<file path="src/rtl/input_packet_encoder.sv">
// Host-side packet source for the control-node instruction decoder.
// It streams one job (filter rows, then ifmap timestep 0, then ifmap timestep 1)
// and merges PE acknowledgements into the same output stream. Acks have priority.
module input_packet_encoder #(
   parameter int unsigned FILTER_WIDTH = 8,
   parameter int unsigned WIDTH        = 5*FILTER_WIDTH+5,
   parameter int unsigned CHUNK        = 36
) (
   input  logic                      clk,
   input  logic                      rst,
   input  logic                      start,
   input  logic [1:0]                cfg_fil_size,
   input  logic [5:0]                cfg_if_size,
   input  logic                      fil_valid,
   output logic                      fil_ready,
   input  logic [5*FILTER_WIDTH-1:0] fil_data,
   input  logic                      if_valid,
   output logic                      if_ready,
   input  logic [CHUNK-1:0]          if_data,
   input  logic                      ack_valid,
   output logic                      ack_ready,
   input  logic [3:0]                ack_node,
   output logic                      pkt_valid,
   input  logic                      pkt_ready,
   output logic [WIDTH-1:0]          pkt_data,
   output logic                      busy,
   output logic                      done,
   output logic                      err_node
);

   localparam int unsigned REM_W = 12;
   localparam int unsigned CNT_W = 3;
   localparam int unsigned PAD_W = WIDTH-5;

   typedef enum logic [2:0] {
      IDLE = 3'd0,
      FIL  = 3'd1,
      IF0  = 3'd2,
      IF1  = 3'd3,
      FIN  = 3'd4
   } state_t;

   state_t             state;
   state_t             state_nxt;
   logic [1:0]         fs_q;
   logic [5:0]         n_q;
   logic [CNT_W-1:0]   row_cnt;
   logic [REM_W-1:0]   rem;

   logic               can_load;
   logic               stream_ok;
   logic               ack_fire;
   logic               ack_legal;
   logic               fil_fire;
   logic               if_fire;
   logic               last_row;
   logic               last_chunk;
   logic [REM_W-1:0]   n_cfg_ext;
   logic [REM_W-1:0]   n_q_ext;
   logic [REM_W-1:0]   nn_cfg;
   logic [REM_W-1:0]   nn_q;
   logic [CNT_W-1:0]   fil_rows;
   logic               ts;

   // Shared handshake decode: the output register loads when empty or draining.
   assign can_load   = !rst && (!pkt_valid || pkt_ready);
   assign ack_ready  = can_load;
   assign ack_fire   = ack_valid && can_load;
   assign ack_legal  = (ack_node != 4'd3) && (ack_node != 4'd12);
   assign stream_ok  = can_load && !ack_valid;
   assign fil_fire   = fil_valid && fil_ready;
   assign if_fire    = if_valid && if_ready;

   assign n_cfg_ext  = REM_W'(cfg_if_size);
   assign n_q_ext    = REM_W'(n_q);
   assign nn_cfg     = n_cfg_ext * n_cfg_ext;
   assign nn_q       = n_q_ext * n_q_ext;
   assign fil_rows   = CNT_W'(fs_q) + CNT_W'(2);
   assign last_row   = (row_cnt == fil_rows - CNT_W'(1));
   assign last_chunk = (rem <= REM_W'(CHUNK));
   assign ts         = (state == IF1);
   assign busy       = (state != IDLE);

   // State register.
   always_ff @(posedge clk) begin
      if (rst) state <= IDLE;
      else     state <= state_nxt;
   end

   // Next-state logic.
   always_comb begin
      state_nxt = state;
      case (state)
         IDLE: if (start) state_nxt = FIL;
         FIL:  if (fil_fire && last_row) state_nxt = (n_q == 6'd0) ? FIN : IF0;
         IF0:  if (if_fire && last_chunk) state_nxt = IF1;
         IF1:  if (if_fire && last_chunk) state_nxt = FIN;
         FIN:  if (!pkt_valid) state_nxt = IDLE;
         default: state_nxt = IDLE;
      endcase
   end

   // Stream-side ready outputs; an accepted ack blocks both stream inputs.
   always_comb begin
      fil_ready = 1'b0;
      if_ready  = 1'b0;
      case (state)
         FIL:      fil_ready = stream_ok;
         IF0, IF1: if_ready  = stream_ok;
         default: ;
      endcase
   end

   // Job configuration, filter row counter and remaining-element counter.
   always_ff @(posedge clk) begin
      if (rst) begin
         fs_q    <= 2'd0;
         n_q     <= 6'd0;
         row_cnt <= '0;
         rem     <= '0;
      end else begin
         case (state)
            IDLE: if (start) begin
               fs_q    <= cfg_fil_size;
               n_q     <= cfg_if_size;
               row_cnt <= '0;
               rem     <= nn_cfg;
            end
            FIL: if (fil_fire) row_cnt <= row_cnt + CNT_W'(1);
            IF0: if (if_fire) rem <= last_chunk ? nn_q : rem - REM_W'(CHUNK);
            IF1: if (if_fire && !last_chunk) rem <= rem - REM_W'(CHUNK);
            default: ;
         endcase
      end
   end

   // Single output register with ack > filter > ifmap priority.
   always_ff @(posedge clk) begin
      if (rst) begin
         pkt_valid <= 1'b0;
         pkt_data  <= '0;
      end else if (can_load) begin
         if (ack_fire && ack_legal) begin
            pkt_valid <= 1'b1;
            pkt_data  <= {PAD_W'(0), ack_node, 1'b0};
         end else if (fil_fire) begin
            pkt_valid <= 1'b1;
            pkt_data  <= {fil_data, fs_q, 3'b011};
         end else if (if_fire) begin
            pkt_valid <= 1'b1;
            pkt_data  <= {if_data, n_q, ts, 2'b01};
         end else begin
            pkt_valid <= 1'b0;
         end
      end
   end

   // Completion pulse and sticky illegal-node flag.
   always_ff @(posedge clk) begin
      if (rst) begin
         done     <= 1'b0;
         err_node <= 1'b0;
      end else begin
         done <= (state == FIN) && !pkt_valid;
         if (ack_fire && !ack_legal) err_node <= 1'b1;
      end
   end

endmodule

</file>
<file path="config.mk">
export PLATFORM = asap7
export DESIGN_NAME = input_packet_encoder
export DESIGN_NICKNAME = d
export VERILOG_FILES = /design/src/rtl/input_packet_encoder.sv
export SDC_FILE = /design/constraint.sdc
export NUM_CORES = 1
export LEC_CHECK = 0
export BUFFER_PORTS_ARGS = -buffer_cell BUFx2_ASAP7_75t_R
export CAP_MARGIN = 20
export CORE_UTILIZATION = 49
export CORNER = TC
export DETAILED_ROUTE_END_ITERATION = 8
export MAX_ROUTING_LAYER = M5
export PLACE_DENSITY = 0.82
export SETUP_SLACK_MARGIN = 20.0
export SLEW_MARGIN = 25
export SYNTH_ARGS = -nofsm -noshare
export SYNTH_HDL_FRONTEND = slang
export SYNTH_SLANG_ARGS = --single-unit
</file>
<file path="constraint.sdc">
# times in ps, capacitances in fF
create_clock -name clk -period 560 [get_ports clk]
set_input_delay 84 -clock clk [delete_from_list [all_inputs] [get_ports clk]]
set_output_delay 84 -clock clk [all_outputs]
set_load 2 [all_outputs]
</file>
==> results of run 1 <==
[power groups by stage]
stage	Clock (uW)	Sequential [uW]	Combinational [uW]
global placement	0	241	367
global route	132	237	391
finish	126	235	375
CTS	127	235	373
floorplan	0	231	332
detailed placement	0	242	371
[registers in the layout (all words and copies together) (netlist names)]
register	count
rem	11
row_cnt	3
state	3
done	1
pkt_data	45
err_node	1
pkt_valid	1
fs_q	2
n_q	6
[metal layers]
metal | global-route usage | vias up | wire length (um)
M7 | - | - | 0
M6 | - | 0 | 0
M5 | 0.03667 | 0 | 82
M4 | 0.03002 | 84 | 178
M3 | 0.2023 | 479 | 828
M2 | 0.2334 | 3201 | 651
M1 | - | 2373 | -
[synth_stat cells (all sizes together), types with 2 or more instances]
library cell,count
OAI21,5
XOR2,5
NOR3,3
AOI21,10
AO22,2
NOR2,24
AND2,27
AOI211,3
AND4,3
OA21,55
AO21,68
AND3,20
AO221,7
NAND2,30
MAJ,3
AND5,5
XNOR2,16
AO211,2
OR3,16
OA211,69
DFFHQN,73
OR2,17
BUF,45
INV,84
AO32,7
OR4,5
OA31,4
FA,5
AOI22,2
[layout make-up]
type,count,area [um2],area share
clock inverter,1,0.1166,0.001361
inverter,84,3.732,0.04355
clock buffer,15,2.070,0.02416
multi-input combinational,415,44.61,0.5206
sequential,73,21.29,0.2484
timing repair buffer,153,11.26,0.1313
tap,90,2.624,0.03062
[worst min path at each step]
stage	cells after the start	start	to	slack [ps]
after floorplan	1	err_node	err_node	52
after global placement	1	err_node	err_node	53
after detailed placement	1	err_node	err_node	54
after CTS	1	err_node	err_node	54
after global routing	4	ack_valid	err_node	55
final	1	err_node	err_node	55
[metrics by stage]
step / total power, uW / instance area [um2] / worst slack, ps / hold WS, ps
after floorplan: 563.8 / 73.57 / 91.96 / 51.93
after global placement: 608.1 / 83.51 / 94.54 / 53.30
after detailed placement: 613.2 / 83.51 / 87.10 / 54.29
after CTS: 735.2 / 85.70 / 92.20 / 54.24
after global routing: 760.9 / 85.70 / 76.18 / 54.84
final: 736.4 / 85.70 / 88.01 / 54.61
[cell families (layout without fill, tap and decap cells)]
group / Yosys count / after routing / share of synthesized area
buffers and inverters: 129 / 253 / 0.1042
DFF: 73 / 73 / 0.2893
xor gates and xnor gates: 21 / 21 / 0.04637
adders and majority gates: 8 / 8 / 0.01922
and+or+nand+nor: 150 / 150 / 0.1883
AOI/OAI and AO/OA: 236 / 236 / 0.3526
==> flow_metrics.tcl, run 1 <==
set metrics [dict create \
    final_cells 831 \
    antenna_cells 0 \
    grt_pass1_wl_um 2778 \
    cts_buffers 9 \
    reg2reg_to "rem[8]" \
    synth-async-reset-ratio 0 \
    finalNetCount 836 \
    clk_path_buf_depth 2 \
    worstSetupPathType "reg2reg" \
    hold_buffers 0 \
    grt_pass1_vias 5737 \
    switching_share 0.3672 \
    seqPwrFrac 0.320 \
    postSynthCellCount 617 \
    dp.cells 815 \
    grt.total_usage 0.1340 \
    cp_slowest_cell "FAx1" \
    crit_family "simple AND/OR/NAND/NOR gates" \
    arrival_ps 524 \
    vias 6137 \
    endpoint "rem[8]" \
    dr.pass1.iters 4 \
    ir_worst_vdd_uv 2289 \
    avgViaCountPerCell 7.385 \
    die_h_um 14.25 \
    finalHoldViolCount 0 \
    synth_area_per_cell_um2 0.1192 \
    post_drt_wl_per_cell_um 2.095 \
    cts_sinks 73 \
    finalCriticalPeriod_ps 472.0 \
    dieArea_um2 203.1 \
    worst_slew_pin_slew_ps 146.7 \
    yosysTopAreaCell "DFFHQNx1" \
    initial_core_util 0.4962 \
    p_leak_uw 0.07611 \
    placement.io_buffers 146 \
    synth-main-ff-cell "DFFHQNx1" \
    yosysWarnings 1 \
    io-pin-count 147 \
    rows 45 \
    area_growth_pct 16.49 \
    grt.overflow.total 0 \
    hpwl_um 1335 \
    internal_power_uw 465.9 \
    synth_area_leaders "DFFHQNx1 (29%), OA211x2 (11%), AO21x1 (8.1%)" \
    finish.utilization 0.5780 \
    cts_setup_buffers 0 \
    final_common_cell "BUFx2" \
    syn_area_um2 73.57 \
    fin_crit_sh 0.8428 \
    cts.clk_slew.worst_paths_ps 24 \
    routed_wl_um 1741 \
    fmax_mhz 2119 \
    final_antenna_net_count 0 \
    die_x_um 14.25 \
    synth_cell_type_count 40 \
    end_kind "register" \
    path_max_fanout 9 \
    tns_ps 0 \
    synth-seq-cells 73 \
    pwr-share-clk 0.171 \
    layout_common_cells "BUFx2 (147), INVx1 (82), DFFHQNx1 (73)" \
    rsz0062_at_grt "no" \
    fin_skew_ps 3.859 \
    switching_power_uw 270.4 \
    cpPeakStageDelay_ps 84 \
    cts_root_buf "BUFx4" \
    clock_latency_ps 65 \
    yosysSeqAreaShare 0.2893 \
    crit_chain "OR2x2, FAx1, OR2x2, OA21x2, OR3x1, AND2x2, FAx1, XNOR2x2, XNOR2x2, AO21x1, AO32x1" \
    gp_congestion 0.6734 \
    drv_cap 0 \
    crit_required_ps 612 \
    r2r_slack_ps 88 \
    drive_gt1_frac 0.5034 \
    drt-initial-drc-count 179 \
    critical_path.startpoint "n_q[4]" \
    status "complete, no violations" \
    hp-class "reg2reg" \
    grt_max_degree 61 \
    maxSlewHeadroom 0.5417 \
    core_um2 148.3 \
    netlist.area_leader.share 0.2893 \
    cts_resized 0 \
    cts_max_level 3 \
    syn-num-nets 717 \
    path_depth 11 \
    drc 0 \
    slew_viol_final 0 \
    cts_tree "built" \
    fillerInstances 771 \
    setup_viol 0 \
    critical_path_buf_inv_count 0 \
    r2r_cells 11 \
    crit_path_start_kind "register" \
    r2r_start "n_q[4]" \
    power_frac_comb 0.509 \
    power.density_nw_per_um2 8592 \
]
No activity file was read; power rests on OpenSTA's default activity.
==> run 2, diff against run 1 <==
--- a/config.mk
+++ b/config.mk
@@ -11,7 +11,7 @@
 export CORNER = TC
 export DETAILED_ROUTE_END_ITERATION = 8
 export MAX_ROUTING_LAYER = M5
-export PLACE_DENSITY = 0.82
+export PLACE_DENSITY = 0.85
 export SETUP_SLACK_MARGIN = 20.0
 export SLEW_MARGIN = 25
 export SYNTH_ARGS = -nofsm -noshare
==> constraint.sdc (replaced) <==
# times in ps, capacitances in fF
create_clock -name clk -period 400 [get_ports clk]
set_input_delay 60 -clock clk [delete_from_list [all_inputs] [get_ports clk]]
set_output_delay 60 -clock clk [all_outputs]
set_load 2 [all_outputs]
==> flow_metrics.tcl, run 2 (same netlist as run 1, synthesis figures left out) <==
set metrics [dict create \
    fillerInstances 769 \
    r2r_slack_ps 3 \
    multi_input_area_um2 44.79 \
    cp_slowest_cell "DFFHQNx1" \
    rows 45 \
    drt-initial-drc-count 195 \
    holdPathStages 2 \
    dieArea_um2 203.1 \
    reg2reg_to "rem[8]" \
    grt_max_degree 61 \
    place_ws_ps -10.39 \
    largest-register "pkt_data" \
    antenna_cells 0 \
    whs_endpoint "row_cnt[2]" \
    slew_viol_final 0 \
    fin_skew_ps 4.608 \
    finalHoldViolCount 0 \
    worst_slack_ps 2.541 \
    core_um2 148.3 \
    avgViaCountPerCell 7.242 \
    gp_congestion 0.6607 \
    fin_crit_sh 0.9936 \
    cts_max_level 3 \
    r2r_cells 12 \
    cts_buffers 9 \
    cts_root_buf "BUFx4" \
    grt_pass1_vias 5768 \
    grt_pass1_wl_um 2818 \
    tns_ps 0 \
    clk_path_buf_depth 2 \
    regArea_um2 21.29 \
    drc 0 \
    dr.pass1.iters 4 \
    cts_tree "built" \
    ir_worst_vdd_uv 3405 \
    vias 6192 \
    dp.cells 837 \
    reg_top3 "pkt_data: 45 flops, rem: 11 flops, n_q: 6 flops" \
    die_x_um 14.25 \
    worstHoldStart "rst" \
    largest_reg_flops 45 \
    fmax_mhz 2516 \
    maxSlewHeadroom 0.6254 \
    arrival_ps 450 \
    cts.clk_slew.worst_paths_ps 27 \
    finalCriticalPeriod_ps 397.5 \
    path_max_fanout 2 \
    crit_required_ps 452 \
    final_cells 855 \
    r2r_start "n_q[3]" \
    grt.total_usage 0.1358 \
    final_antenna_net_count 0 \
    final_common_cell "BUFx2" \
    layout_common_cells "BUFx2 (146), INVx1 (81), DFFHQNx1 (73)" \
    setup_viol 0 \
    power.density_nw_per_um2 11920 \
    initial_core_util 0.4962 \
    worstSetupPathType "reg2reg" \
    grt.overflow.total 0 \
    worst_slew_pin_slew_ps 119.9 \
    io-pin-count 147 \
    placement.io_buffers 146 \
    rsz0062_at_grt "yes" \
    cts_sinks 73 \
    post_drt_wl_per_cell_um 2.080 \
    die_h_um 14.25 \
    finalNetCount 860 \
    crit_chain "OR2x2, FAx1, BUFx3, INVx2, OA21x2, OR3x1, AND2x2, FAx1, XNOR2x2, XNOR2x2, AO21x1, AO32x1" \
    status "complete, no violations" \
    crit_path_start_kind "register" \
    cpPeakStageDelay_ps 56 \
    end_kind "register" \
    hp-class "in2reg" \
    drv_cap 0 \
    drive_gt1_frac 0.5203 \
    power_uw 1050 \
    routed_wl_um 1778 \
    clock_latency_ps 66 \
    p_leak_uw 0.07949 \
    hpwl_um 1372 \
    area_growth_pct 19.72 \
]
## run 2: repair_timing
item                                    4_1_cts  5_1_grt
setup buffers                                 2        0
endpoints found under the setup margin        2        2
hold buffers                                  0        0
pin swaps                                     6        4
resized for setup                             1        0
## run 2: how the worst max path moves through the flow
stage | slack, ps | cells after the start | end | start
finish | 3 | 12 | rem[8] | n_q[3]
CTS | 1 | 12 | rem[8] | n_q[2]
floorplan | -51 | 12 | rem[8] | n_q[2]
global placement | -0.08 | 11 | rem[8] | n_q[0]
detailed placement | -10 | 12 | rem[8] | n_q[5]
global route | -9 | 12 | rem[8] | n_q[3]
## run 2: worst max-delay path: cells and delay by family, from the launching register on
kind,cells,cell delay (ps)
flops,1,56
fa+ha+maj,2,73
buf+inv,2,36
compound gates,3,64
xor+xnor,2,69
simple gates,3,85
## run 2: metal layers
layer  up-vias  global-route usage  wire, um
M4          86             0.02772       204
M6           0                   -         0
M3         456              0.2016       820
M2        3228              0.2450       680
M5           0             0.03507        73
M1        2422                   -         -
M7           -                   -         0
## run 2: area by class of cell
type / count / area share
tap: 90 / 0.02980
timing repair buffer: 177 / 0.1516
clock inverter: 5 / 0.008111
sequential: 73 / 0.2417
inverter: 84 / 0.04254
multi-input combinational: 415 / 0.5085
clock buffer: 11 / 0.01771
## run 2: where the power goes
part | switching (uW) | leakage, uW | internal, uW
sequential | 32.6 | 0.0164 | 287
combinational | 279 | 0.0604 | 280
clock | 88.1 | 0.00273 | 83.5
total | 399 | 0.0795 | 650
## run 2: metrics by stage
stage | util | hold WS, ps | instance area, um2
final | 0.5940 | 22.09 | 88.08
after global routing | 0.5940 | 19.84 | 88.08
after CTS | 0.5940 | 20.69 | 88.08
after detailed placement | 0.5774 | 54.78 | 85.61
after global placement | 0.5774 | 54.01 | 85.61
after floorplan | - | 51.93 | 74.15
==> run 3, diff against run 2 <==
--- a/config.mk
+++ b/config.mk
@@ -9,6 +9,7 @@
 export CAP_MARGIN = 20
 export CORE_UTILIZATION = 49
 export CORNER = TC
+export CTS_BUF_LIST = BUFx8_ASAP7_75t_R
 export DETAILED_ROUTE_END_ITERATION = 8
 export MAX_ROUTING_LAYER = M5
 export PLACE_DENSITY = 0.85
==> flow_metrics.tcl, run 3 (same netlist as run 1, synthesis figures left out) <==
set metrics [dict create \
    ir_worst_vdd_uv 3633 \
    maxSlewHeadroom 0.6134 \
    fmax_mhz 2523 \
    cts.clk_slew.worst_paths_ps 18 \
    cts_tree "built" \
    largest_reg_flops 45 \
    drive_gt1_frac 0.5209 \
    final_antenna_net_count 0 \
    grt.total_usage 0.1356 \
    drv_cap 0 \
    pwr-share-clk 0.168 \
    fin_crit_sh 0.9909 \
    placement.io_buffers 146 \
    drc 0 \
    slew_viol_final 0 \
    post_drt_wl_per_cell_um 2.071 \
    final_cells 856 \
    cts_root_buf "BUFx8" \
    internal_power_uw 655.5 \
    rows 45 \
    power_frac_comb 0.528 \
    switching_power_uw 401.1 \
    crit_path_start_kind "register" \
    rsz0062_at_grt "yes" \
    routed_wl_um 1773 \
    path_max_fanout 2 \
    crit_required_ps 442 \
    grt_pass1_vias 5744 \
    worst_slew_pin_slew_ps 123.7 \
    dp.cells 837 \
    io-pin-count 147 \
    grt.overflow.total 0 \
    gp_congestion 0.6607 \
    largest-register "pkt_data" \
    grt_pass1_wl_um 2810 \
    core_um2 148.3 \
    initial_core_util 0.4962 \
    power.density_nw_per_um2 11960 \
    clock_latency_ps 55 \
    fin_skew_ps 3.818 \
    hold_buffers 0 \
    p_leak_uw 0.07987 \
    die_h_um 14.25 \
    area_growth_pct 20.05 \
    reg_top3 "pkt_data: 45 flops, rem: 11 flops, n_q: 6 flops" \
    cts_max_level 3 \
    arrival_ps 438 \
    seqPwrFrac 0.304 \
    clk_path_buf_depth 2 \
    die_x_um 14.25 \
    final_common_cell "BUFx2" \
    tns_ps 0 \
    cts_sinks 73 \
    r2r_slack_ps 4 \
    finalCriticalPeriod_ps 396.3 \
    dieArea_um2 203.1 \
    avgViaCountPerCell 7.209 \
    grt_max_degree 61 \
    antenna_cells 0 \
    worstSetupPathType "reg2reg" \
    hp-class "in2reg" \
    layout_common_cells "BUFx2 (146), INVx1 (81), DFFHQNx1 (73)" \
    dr.pass1.iters 4 \
    status "complete, no violations" \
    drt-initial-drc-count 197 \
    switching_share 0.3796 \
    finalNetCount 861 \
    vias 6171 \
    hpwl_um 1372 \
    cts_buffers 9 \
    finalHoldViolCount 0 \
    end_kind "register" \
    setup_viol 0 \
]
run 3: changes by cell type in the layout (fill, tap and decap cells not counted), sizes merged:
cell  change
BUF       -1
INV       +2
run 3: metal layers:
| layer | track usage | wire length, um | share of wire |
|---|---|---|---|
| M2 | 0.2447 | 666 | 0.38 |
| M3 | 0.2011 | 817 | 0.46 |
| M4 | 0.02524 | 215 | 0.12 |
| M5 | 0.03747 | 73 | 0.041 |
| M6 | - | 0 | 0 |
| M7 | - | 0 | 0 |
run 3: power groups by stage:
stage / sequential, uW / combinational [uW] / clock [uW]
floorplan: 324 / 469 / 0
global placement: 328 / 540 / 0
detailed placement: 329 / 548 / 0
CTS: 321 / 553 / 180
global route: 324 / 579 / 188
finish: 321 / 558 / 177
run 3: timing repair:
item / CTS / global route
pin swaps: 7 / 4
gates resized for setup: 1 / 0
endpoints found under the setup margin: 2 / 2
setup buffers: 2 / 1
run 3: worst paths after layout:
path              cells past startpoint         end      from
hold / removal                        2  row_cnt[2]       rst
setup reg to reg                     12      rem[8]    n_q[3]
setup / recovery                     12      rem[8]    n_q[3]
hold reg to reg                       1    err_node  err_node
run 3: cell type report:
cell class / count / area (um2)
clock buffer: 9 / 1.575
clock inverter: 7 / 0.8602
fill: 778 / 59.95
inverter: 84 / 3.747
multi-input combinational: 415 / 44.79
sequential: 73 / 21.29
tap: 90 / 2.624
timing repair buffer: 178 / 13.44
run 3: worst max-delay path, stage by stage, from the launching register on:
cell,delay [ps]
DFFHQNx1,53
OR2x2,31
FAx1,51
BUFx3,29
INVx2,7
OA21x2,22
OR3x1,31
AND2x2,23
FAx1,23
XNOR2x2,41
XNOR2x2,28
AO21x1,18
AO32x1,24
run 3: per-stage QoR:
| step | power [uW] | util | setup slack, ps | hold slack (ps) | instance area [um2] |
|---|---|---|---|---|---|
| floorplan | 792.9 | - | -50.77 | 51.93 | 74.15 |
| detailed placement | 877.1 | 0.5774 | -10.39 | 54.78 | 85.61 |
| CTS | 1054 | 0.5951 | 3.414 | 33.99 | 88.24 |
| global route | 1090 | 0.5957 | -6.722 | 34.19 | 88.33 |
| finish | 1057 | 0.5957 | 3.651 | 35.16 | 88.33 |
| global placement | 868.0 | 0.5774 | -0.08032 | 54.01 | 85.61 |
